### config.mk
export PLATFORM = ihp-sg13g2
export DESIGN_NAME = mlp_feature_sequencer
export DESIGN_NICKNAME = d
export VERILOG_FILES = /design/src/rtl/mlp_feature_sequencer.sv
export SDC_FILE = /design/constraint.sdc
export NUM_CORES = 1
export LEC_CHECK = 0
export BUFFER_PORTS_ARGS = -buffer_cell sg13g2_buf_2
export CAP_MARGIN = 20
export CORE_MARGIN = 20
export CORE_UTILIZATION = 34
export CTS_CLUSTER_SIZE = 6
export DETAILED_ROUTE_END_ITERATION = 10
export REMOVE_ABC_BUFFERS = 1
export SLEW_MARGIN = 0
export SYNTH_ARGS = -nofsm -noshare
export SYNTH_HDL_FRONTEND = slang
export SYNTH_SLANG_ARGS = --single-unit
### constraint.sdc
create_clock -name clk -period 1.65 [get_ports clk]
set_input_delay 0.2475 -clock clk [delete_from_list [all_inputs] [get_ports clk]]
set_output_delay 0.2475 -clock clk [all_outputs]
set_load 0.01 [all_outputs]
### src/rtl/mlp_feature_sequencer.sv
// Sensor-stream front end for the combinational quantized-MLP core: quantizes and packs samples,
// waits a settle time, then returns the class index on a valid/ready port. Option: LAST_CHECK_EN.
`timescale 1ns/1ps
module mlp_feature_sequencer #(
    parameter int unsigned N_FEAT     = 8,
    parameter int unsigned IN_W       = 8,
    parameter int unsigned FEAT_W     = 4,
    parameter int unsigned CLASS_W    = 2,
    parameter int unsigned SETTLE_CYC = 4
) (
    input  logic                       clk,
    input  logic                       rst_n,
    input  logic                       s_valid_i,
    output logic                       s_ready_o,
    input  logic [IN_W-1:0]            s_data_i,
    input  logic                       s_last_i,
    output logic [N_FEAT*FEAT_W-1:0]   mlp_inp_o,
    input  logic [CLASS_W-1:0]         mlp_out_i,
    output logic                       m_valid_o,
    input  logic                       m_ready_i,
    output logic [CLASS_W-1:0]         m_class_o,
    output logic                       m_err_o
);

    localparam int unsigned CNT_W  = (N_FEAT > 1) ? $clog2(N_FEAT) : 1;
    localparam int unsigned SCNT_W = (SETTLE_CYC > 0) ? $clog2(SETTLE_CYC + 1) : 1;
    localparam int unsigned SHIFT  = IN_W - FEAT_W;
    localparam logic [CNT_W-1:0] LAST_IDX = CNT_W'(N_FEAT - 1);

    typedef enum logic [1:0] {StLoad, StSettle, StOut} state_e;

    state_e                     state_q, state_d;
    logic [CNT_W-1:0]           cnt_q, cnt_d;
    logic [SCNT_W-1:0]          scnt_q, scnt_d;
    logic [N_FEAT*FEAT_W-1:0]   inp_q, inp_d;
    logic                       m_valid_q, m_valid_d;
    logic [CLASS_W-1:0]         m_class_q, m_class_d;
    logic [FEAT_W-1:0]          q;
    logic                       load_hs, capture, release_hs, last_slot;

    // Round half up, then saturate to the feature range.
    if (SHIFT == 0) begin : g_q_pass
        assign q = s_data_i[FEAT_W-1:0];
    end else begin : g_q_round
        localparam logic [IN_W:0] HALF = (IN_W + 1)'(1) << (SHIFT - 1);
        localparam logic [IN_W:0] QMAX = (IN_W + 1)'((1 << FEAT_W) - 1);
        logic [IN_W:0] t;
        assign t = ({1'b0, s_data_i} + HALF) >> SHIFT;
        assign q = (t > QMAX) ? {FEAT_W{1'b1}} : t[FEAT_W-1:0];
    end

    assign last_slot  = (cnt_q == LAST_IDX);
    assign load_hs    = (state_q == StLoad) && s_valid_i;
    assign capture    = (state_q == StSettle) && (scnt_q == '0);
    assign release_hs = (state_q == StOut) && m_ready_i;

    always_comb begin
        state_d   = state_q;
        cnt_d     = cnt_q;
        scnt_d    = scnt_q;
        inp_d     = inp_q;
        m_valid_d = m_valid_q;
        m_class_d = m_class_q;
        s_ready_o = 1'b0;
        unique case (state_q)
            StLoad: begin
                s_ready_o = 1'b1;
                if (load_hs) begin
                    inp_d[cnt_q*FEAT_W +: FEAT_W] = q;
                    if (last_slot) begin
                        cnt_d   = '0;
                        scnt_d  = SCNT_W'(SETTLE_CYC);
                        state_d = StSettle;
                    end else begin
                        cnt_d = cnt_q + 1'b1;
                    end
                end
            end
            StSettle: begin
                if (capture) begin
                    m_class_d = mlp_out_i;
                    m_valid_d = 1'b1;
                    state_d   = StOut;
                end else begin
                    scnt_d = scnt_q - 1'b1;
                end
            end
            StOut: begin
                if (release_hs) begin
                    m_valid_d = 1'b0;
                    state_d   = StLoad;
                end
            end
            default: state_d = StLoad;
        endcase
    end

    always_ff @(posedge clk or negedge rst_n) begin
        if (!rst_n) begin
            state_q   <= StLoad;
            cnt_q     <= '0;
            scnt_q    <= '0;
            inp_q     <= '0;
            m_valid_q <= 1'b0;
            m_class_q <= '0;
        end else begin
            state_q   <= state_d;
            cnt_q     <= cnt_d;
            scnt_q    <= scnt_d;
            inp_q     <= inp_d;
            m_valid_q <= m_valid_d;
            m_class_q <= m_class_d;
        end
    end

`ifdef LAST_CHECK_EN
    // Sticky framing error; the vector length stays fixed regardless of s_last.
    logic err_q, err_d, m_err_q, m_err_d;

    always_comb begin
        err_d   = err_q;
        m_err_d = m_err_q;
        if (load_hs && (s_last_i != last_slot)) err_d = 1'b1;
        if (capture) m_err_d = err_q;
        if (release_hs) err_d = 1'b0;
    end

    always_ff @(posedge clk or negedge rst_n) begin
        if (!rst_n) begin
            err_q   <= 1'b0;
            m_err_q <= 1'b0;
        end else begin
            err_q   <= err_d;
            m_err_q <= m_err_d;
        end
    end

    assign m_err_o = m_err_q;
`else
    logic unused_last;
    assign unused_last = s_last_i;
    assign m_err_o     = 1'b0;
`endif

    assign mlp_inp_o = inp_q;
    assign m_valid_o = m_valid_q;
    assign m_class_o = m_class_q;

endmodule

==> flow_metrics.py, run 1 <==
metrics = {
    "flow_run": {
        "max-cap-violations": 0,
    },
    "drt": {
        "drt-initial-drc-count": 36,
        "route.detailed.drc": 0,
        "wl_per_cell_um": 27.3,
        "via_count": 1163,
        "finalWirelength_um": 5480,
        "dr.pass1.iters": 4,
        "viasPerCell": 5.79,
        "antenna_left": 0,
    },
    "floorplanning": {
        "tap_cells": 0,
        "die_h_um": 138,
        "dieArea_mm2": 0.0190,
        "num_io_pins": 52,
        "die_width_um": 138,
        "initial_utilization_pct": 35.4,
        "rows": 25,
        "coreArea_mm2": 0.00921,
    },
    "power_and_ir_drop": {
        "p_leak_nw": 358,
        "power_frac_clock_pct": 11.4,
        "switching_share_pct": 23.0,
        "p_per_area_mw_per_mm2": 981,
        "power_switching_uw": 872,
        "ir_worst_vdd_mv": 13.3,
        "combPwrFrac_pct": 27.2,
        "p_int_mw": 2.93,
        "share_seq_of_total_power_pct": 61.4,
    },
    "final_layout": {
        "layout-drive-gt1-share_pct": 28.9,
        "final_nets": 213,
        "insertedDiodeCount": 0,
        "area_growth_pct": 18.8,
    },
    "placed_design": {
        "dp_hpwl_um": 4210,
        "port-buffer-count": 46,
        "finalWeightedCongestion": 0.571,
    },
    "setup_path": {
        "arrival_ns": 1.15,
        "critPathCaptureType": "register",
        "crit_path_max_fanout": 8,
        "critPathLaunchType": "register",
        "rr_startpoint": "state_q[0]$_DFFE_PN0P_",
        "cp-startpoint": "state_q[0]$_DFFE_PN0P_",
        "required_ns": 1.76,
        "worstSetupPathType": "reg -> reg",
    },
    "timing": {
        "finalHoldViolations": 0,
        "fin_hold_ws_ns": 0.166,
        "period_needed_ns": 1.05,
        "maxSlewHeadroom_pct": 84.0,
        "setup_violations": 0,
        "fin_crit_sh_pct": 63.3,
        "fin_tns_setup_ns": 0,
        "drv_fanout": 0,
        "max_freq_mhz": 957,
        "fin_worst_skew_ns": 0.00333,
        "final-max-slew-violation-count": 0,
        "tightest_slew_ns": 0.401,
        "rsz0062_at_grt": "false",
    },
    "clocking": {
        "root_buffer": "buf_4",
        "clock-sinks": 43,
        "htreeDepth": 3,
        "hold_buffers": 0,
        "cts.clk_slew.worst_paths_ns": 0.04,
        "clockBufferDepth": 2,
        "clock_latency_ns": 0.22,
        "post_cts_resized": 0,
        "numCtsBuffers": 9,
        "tritoncts": "built",
        "postCtsSetupRepairBufs": 0,
    },
    "global_routing": {
        "grt_pass1_vias": 1267,
        "grt_pass1_wl_um": 8550,
        "gr-total-overflow": 0,
        "grt_use_total_pct": 4.16,
        "antenna_found_initial": 0,
        "grt_max_degree": 9,
    },
    "synth": {
        "yosysUniqueCellTypes": 20,
        "netlist_area_mm2": 0.00326,
        "ys_warn_count": 1,
        "synth_seq_cells": 43,
        "avgSynthCellArea_um2": 24.0,
        "synth_seq_area_share_pct": 64.6,
        "syn-instance-count": 136,
    },
    "outcome": {
        "outcome": "finished, final reports clean",
    },
    "hold_path": {
        "holdCritStartpoint": "m_ready_i",
        "min_path_type": "in -> reg",
    },
}
stage by stage:
step | cells | utilization, % | total power, mW | setup slack (ns) | instance area, um2
2_1_floorplan | 134 | - | 2.91 | 0.613 | 3240
3_5_place_dp | 187 | 40.3 | 3.41 | 0.529 | 3710
5_1_grt | 201 | 42.0 | 4.00 | 0.508 | 3870
3_3_place_gp | 187 | 40.3 | 3.40 | 0.553 | 3710
4_1_cts | 201 | 42.0 | 3.85 | 0.584 | 3870
6_report | 201 | 42.0 | 3.80 | 0.605 | 3870
cell type report:
class	instances	area (um2)
fill	540	5340
tie	1	7.26
sequential	43	2110
inverter	5	27.2
clock inverter	5	27.2
timing repair buffer	53	470
clock buffer	9	131
multi-input combinational	85	1100
power groups by stage:
stage                     logic, mW  clock network (mW)  registers (mW)
after floorplan               0.521                   0            2.39
after global placement         1.05                   0            2.35
after detailed placement       1.06                   0            2.36
after CTS                      1.06               0.450            2.34
after global routing           1.13               0.493            2.38
final                          1.03               0.435            2.33
flip-flops by register name, summed over array words and instances (netlist names):
| register | cells |
|---|---|
| cnt_q | 3 |
| m_class_o | 2 |
| m_valid_o | 1 |
| mlp_inp_o | 32 |
| scnt_q | 3 |
| state_q | 2 |
cells by family (layout without fill, tap and decap cells):
| kind of cell | count (synthesis) | count (layout) | share of synthesized area, % |
|---|---|---|---|
| buffers and inverters | 7 | 72 | 1.34 |
| AND/OR/NAND/NOR | 36 | 36 | 10.0 |
| AO/OA/AOI/OAI | 11 | 11 | 3.12 |
| flip-flops | 43 | 43 | 64.6 |
| multiplexers | 34 | 34 | 18.9 |
| XOR/XNOR | 4 | 4 | 1.78 |
| other | 1 | 1 | 0.223 |
metal layers:
metal | routed length, um | global-route usage, % | up-vias
Metal1 | - | - | 635
Metal2 | 2580 | 9.38 | 511
Metal3 | 2790 | 7.46 | 17
Metal4 | 111 | 0 | 0
Metal5 | 0 | 0 | -
critical path, cell delays in order (launching register included):
cell      delay (ns)
dfrbpq_1        0.22
nor2_2          0.16
nand4_1         0.33
mux2_1          0.21
Yosys cell counts:
cell       n  share of area [%]
nor3_1     1               0.28
inv_1      5               0.83
xnor2_1    4                1.8
nor2_2     1               0.33
nand2_1    6                1.3
nand3_1    6                1.7
and2_1     3               0.83
tielo      1               0.22
nor2_1     7                1.6
a21oi_1    4                1.1
dfrbpq_1  43                 65
nand4_1    5                1.7
nor2b_1    3               0.83
nand2b_1   3               0.83
o21ai_1    6                1.7
buf_1      1               0.22
mux2_1    34                 19
nor4_2     1               0.67
buf_2      1               0.28
a22oi_1    1               0.33
cell usage in the layout, fill, tap and decap left out, types with 3 or more instances in the layout:
master,instances
nor2_1,7
nor2b_1,3
inv_1,10
nand4_1,5
buf_4,9
and2_1,3
buf_1,6
nand2b_1,3
nand3_1,6
nand2_1,6
mux2_1,34
o21ai_1,6
xnor2_1,4
a21oi_1,4
dfrbpq_1,43
buf_2,47
final timing paths:
check	endpoint	slack, ns	cells past startpoint
min in group asynchronous	mlp_inp_o[11]$_DFFE_PN0P_	0.27	1
worst max-delay path	mlp_inp_o[17]$_DFFE_PN0P_	0.60	3
worst min-delay path	state_q[1]$_DFFE_PN0P_	0.17	2
worst max register to register	mlp_inp_o[17]$_DFFE_PN0P_	0.60	3
worst min register to register	m_valid_o$_DFFE_PN0P_	0.30	2
max in group asynchronous	mlp_inp_o[24]$_DFFE_PN0P_	0.93	3
Power figures use the tool's default switching activity.
==> run 2, diff against run 1 <==
clock period = 0.9 ns   (was 1.65 ns; I/O delays follow)
==> run 2 against run 1 <==
  * Sequential cell count stayed put
  * Routed wire length is 9.5% higher
  * Clock power is 89% higher
  * Combinational power is 110% higher
  * Utilization is 2.3 points higher
  * Sequential power is 83% higher
  * Die area stayed put
  * Setup slack worse by 0.59 ns
  * Register-to-register slack worse by 0.57 ns
  * Design area is 5.5% higher
  * Cell count is 10% higher
  * Global-route usage is 0.28 points higher
  * Critical path type is now reg -> out
  * Highest routed layer unchanged
==> flow_metrics.py, run 2 (same netlist as run 1, synthesis figures left out) <==
metrics = {
    "outcome": {
        "outcome": "finished, final reports clean",
    },
    "floorplanning": {
        "initial_utilization_pct": 35.4,
        "rows": 25,
        "die_width_um": 138,
        "die_h_um": 138,
        "dieArea_mm2": 0.0190,
        "tap_cells": 0,
        "coreArea_mm2": 0.00921,
        "num_io_pins": 52,
    },
    "timing": {
        "setup_violations": 0,
        "final-max-slew-violation-count": 0,
        "finalHoldViolations": 0,
        "max_freq_mhz": 1130,
        "fin_worst_skew_ns": 0.00298,
        "drv_fanout": 0,
        "maxSlewHeadroom_pct": 84.3,
        "fin_crit_sh_pct": 98.3,
        "period_needed_ns": 0.885,
        "rsz0062_at_grt": "true",
        "tightest_slew_ns": 0.394,
        "layout_setup_ws_ns": 0.0154,
    },
    "hold_path": {
        "min_path_type": "in -> reg",
    },
    "drt": {
        "dr.pass1.iters": 4,
        "route.detailed.drc": 0,
        "viasPerCell": 5.62,
        "wl_per_cell_um": 27.2,
        "drt-initial-drc-count": 41,
        "via_count": 1242,
        "antenna_left": 0,
        "finalWirelength_um": 6000,
    },
    "power_and_ir_drop": {
        "finalPower_mw": 7.28,
        "p_per_area_mw_per_mm2": 1780,
        "ir_worst_vdd_mv": 12.2,
        "p_leak_nw": 345,
    },
    "global_routing": {
        "grt_max_degree": 9,
        "grt_pass1_wl_um": 9150,
        "grt_pass1_vias": 1369,
        "antenna_found_initial": 0,
        "grt_use_total_pct": 4.44,
        "gr-total-overflow": 0,
    },
    "final_layout": {
        "largest_reg_flops": 32,
        "insertedDiodeCount": 0,
        "final_nets": 233,
        "final_cell_mix": "buf_2, dfrbpq_1, mux2_1",
        "final_common_cell": "buf_2",
        "layout-drive-gt1-share_pct": 35.3,
        "area_growth_pct": 25.3,
    },
    "clocking": {
        "tritoncts": "built",
        "numCtsBuffers": 9,
        "clockBufferDepth": 2,
        "htreeDepth": 3,
        "clock-sinks": 43,
        "clock_latency_ns": 0.23,
        "root_buffer": "buf_4",
        "cts.clk_slew.worst_paths_ns": 0.04,
    },
    "setup_path": {
        "crit_path_max_fanout": 6,
        "worstSetupPathType": "reg -> out",
        "required_ns": 0.76,
        "arrival_ns": 0.75,
        "critPathLaunchType": "register",
        "critPathCaptureType": "output pin",
        "rrSetupSlack_ns": 0.03,
    },
    "placed_design": {
        "port-buffer-count": 46,
        "dp_hpwl_um": 4620,
        "place_ws_ns": -0.0934,
        "finalWeightedCongestion": 0.573,
    },
    "flow_run": {
        "max-cap-violations": 0,
    },
}
run 2: cell count changes in the layout (fill, tap and decap cells not counted), sizes merged:
cell / change
buf: +20
run 2: critical path, stage by stage (launching register included):
cell      delay [ns]
dfrbpq_2        0.20
nor2_2          0.12
buf_2           0.13
buf_8           0.08
run 2: through the flow:
stage | hold slack (ns) | area (um2) | cells | util [%] | setup TNS (ns)
final | 0.0532 | 4080 | 221 | 44.4 | 0
after global routing | 0.0297 | 4080 | 221 | 44.4 | -0.185
after CTS | 0.0476 | 4050 | 221 | 44.0 | 0
after detailed placement | 0.290 | 3870 | 205 | 42.0 | -1.40
after global placement | 0.287 | 3870 | 205 | 42.0 | -1.09
after floorplan | 0.216 | 3240 | 134 | - | -1.12
run 2: what timing repair did:
action | 4_1_cts | 5_1_grt
pin swaps | 1 | 3
hold buffers | 0 | 0
gates resized for setup | 4 | 9
setup endpoints to repair | 9 | 26
setup buffers | 2 | 1
run 2: worst paths after layout:
path | startpoint | depth (start not counted) | end
max | state_q[0]$_DFFE_PN0P_ | 3 | s_ready_o
min | m_ready_i | 2 | state_q[1]$_DFFE_PN0P_
max reg2reg | state_q[0]$_DFFE_PN0P_ | 4 | mlp_inp_o[5]$_DFFE_PN0P_
min reg2reg | m_valid_o$_DFFE_PN0P_ | 2 | m_valid_o$_DFFE_PN0P_
max in group asynchronous | rst_n | 2 | mlp_inp_o[16]$_DFFE_PN0P_
min in group asynchronous | rst_n | 1 | mlp_inp_o[9]$_DFFE_PN0P_
run 2: cell type report:
class	count	area (um2)
fill	538	5120
sequential	43	2110
multi-input combinational	85	1110
timing repair buffer	73	664
clock buffer	9	131
clock inverter	5	27.2
inverter	5	27.2
tie	1	7.26
run 2: power breakdown:
| group | internal [mW] | switching, mW |
|---|---|---|
| combinational | 1.28 | 0.915 |
| sequential | 3.90 | 0.365 |
| clock | 0.384 | 0.437 |
run 2: routing by layer:
metal | wire length, um | global-route usage [%] | vias to the layer above
Metal3 | 2930 | 7.88 | 6
Metal2 | 3050 | 10.1 | 557
Metal5 | 0 | 0 | -
Metal1 | - | - | 679
Metal4 | 27 | 0 | 0
==> run 3, diff against run 2 <==
PLACE_DENSITY = 0.61   (was unset)
==> run 3 against run 2 <==
  * Total power is 0.65% lower
  * Clock skew is 0.0011 ns higher
  * Worst hold slack better by 0.0018 ns
  * Critical path type is now reg -> reg
==> flow_metrics.py, run 3 (same netlist as run 1, synthesis figures left out) <==
metrics = {
    "final_layout": {
        "layout-drive-gt1-share_pct": 36.4,
        "seqCellArea_mm2": 0.00212,
        "fill_cells": 528,
        "largest_reg_flops": 32,
        "final_common_cell": "buf_2",
        "area_growth_pct": 26.1,
        "multiInputGateArea_mm2": 0.00111,
        "final_util_pct": 44.7,
        "final_cell_mix": "buf_2, dfrbpq_1, mux2_1",
        "final_nets": 232,
        "insertedDiodeCount": 0,
        "final-instance-count-excl-fill": 220,
    },
    "floorplanning": {
        "coreArea_mm2": 0.00921,
        "initial_utilization_pct": 35.4,
        "tap_cells": 0,
        "dieArea_mm2": 0.0190,
        "die_h_um": 138,
        "die_width_um": 138,
        "num_io_pins": 52,
        "rows": 25,
    },
    "power_and_ir_drop": {
        "ir_worst_vdd_mv": 21.4,
        "p_per_area_mw_per_mm2": 1760,
        "p_leak_nw": 347,
    },
    "placed_design": {
        "dp_hpwl_um": 4480,
        "dp_cells": 205,
        "finalWeightedCongestion": 0.568,
        "port-buffer-count": 46,
    },
    "setup_path": {
        "crit_path_max_fanout": 4,
        "rrSetupSlack_ns": 0.03,
        "worstSetupPathType": "reg -> reg",
        "rr_endpoint": "mlp_inp_o[13]$_DFFE_PN0P_",
        "arrival_ns": 0.98,
        "rr_worst_depth": 4,
        "critPathCaptureType": "register",
        "required_ns": 1.01,
        "critPathLaunchType": "register",
        "rr_startpoint": "cnt_q[2]$_DFFE_PN0P_",
    },
    "global_routing": {
        "grt_pass1_vias": 1307,
        "grt_use_total_pct": 4.30,
        "gr-total-overflow": 0,
        "grt_max_degree": 9,
        "grt_pass1_wl_um": 8860,
        "antenna_found_initial": 0,
    },
    "drt": {
        "dr.pass1.iters": 4,
        "route.detailed.drc": 0,
        "viasPerCell": 5.50,
        "finalWirelength_um": 5710,
        "via_count": 1209,
        "wl_per_cell_um": 25.9,
        "antenna_left": 0,
        "drt-initial-drc-count": 26,
        "wl_metal2_um": 2780,
        "wl_metal4_um": 40,
        "dr_wl_metal3_um": 2880,
    },
    "timing": {
        "fin_tns_setup_ns": 0,
        "max_freq_mhz": 1150,
        "fin_worst_skew_ns": 0.00412,
        "period_needed_ns": 0.871,
        "fin_crit_sh_pct": 96.8,
        "fin_hold_ws_ns": 0.0550,
        "maxSlewHeadroom_pct": 83.7,
        "finalHoldViolations": 0,
        "drv_fanout": 0,
        "final-max-slew-violation-count": 0,
        "tightest_slew_ns": 0.408,
        "setup_violations": 0,
        "rsz0062_at_grt": "true",
    },
    "clocking": {
        "cts.clk_slew.worst_paths_ns": 0.05,
        "clock_latency_ns": 0.23,
        "clock-sinks": 43,
        "numCtsBuffers": 9,
        "hold_buffers": 0,
        "root_buffer": "buf_4",
        "htreeDepth": 3,
        "tritoncts": "built",
        "clockBufferDepth": 2,
    },
    "outcome": {
        "outcome": "finished, final reports clean",
    },
    "hold_path": {
        "min_path_type": "in -> reg",
        "hold_end": "state_q[1]$_DFFE_PN0P_",
        "min_path_cells": 2,
        "holdCritStartpoint": "m_ready_i",
    },
    "flow_run": {
        "max-cap-violations": 0,
    },
}
-- run 3: layout make-up --
type / count / share of cell area [%]
inverters: 5 / 0.662
multi-input cells: 85 / 27.1
flip-flops and latches: 43 / 51.5
clock buffers: 9 / 3.18
tie cells: 1 / 0.177
clock inverters: 5 / 0.662
repair buffers: 72 / 16.8
-- run 3: worst max-delay path by stage --
stage                            from                        end  slack (ns)
2_1_floorplan  state_q[0]$_DFFE_PN0P_  mlp_inp_o[28]$_DFFE_PN0P_       -0.14
6_report         cnt_q[2]$_DFFE_PN0P_  mlp_inp_o[13]$_DFFE_PN0P_        0.03
5_1_grt          cnt_q[2]$_DFFE_PN0P_   mlp_inp_o[4]$_DFFE_PN0P_       -0.03
4_1_cts          cnt_q[0]$_DFFE_PN0P_  mlp_inp_o[23]$_DFFE_PN0P_      0.0006
3_5_place_dp              s_data_i[4]  mlp_inp_o[21]$_DFFE_PN0P_        -0.1
3_3_place_gp              s_data_i[4]  mlp_inp_o[25]$_DFFE_PN0P_       -0.05
-- run 3: timing repair --
item                                    4_1_cts  5_1_grt
cloned                                        0        0
resized for setup                             0        8
endpoints found under the hold margin         0        0
setup buffers                                 1        0
endpoints found under the setup margin        1       31
pin swaps                                     1        3
-- run 3: metal layers --
layer	GRT usage, %	share of wire, %
Metal5	0	0
Metal4	0	0.70
Metal3	7.71	51
Metal2	9.67	49
-- run 3: power by group --
part | total, mW | switching (mW) | internal (mW)
registers | 4.26 | 0.351 | 3.91
clock network | 0.798 | 0.414 | 0.384
logic | 2.18 | 0.897 | 1.28
total | 7.23 | 1.66 | 5.57
-- run 3: metrics by stage --
stage               total power, mW  setup WS, ns  cell area, um2
global placement               6.38       -0.0464            3910
finish                         7.23        0.0291            4110
detailed placement             6.41       -0.0964            3910
global route                   7.62       -0.0293            4110
floorplan                      5.34        -0.137            3240
CTS                            7.28      0.000590            4090
-- run 3: critical path: stages, from the launching register on --
cell      delay [ns]
dfrbpq_2        0.19
nor4_2          0.22
nand2_1         0.11
buf_4           0.11
mux2_1          0.13
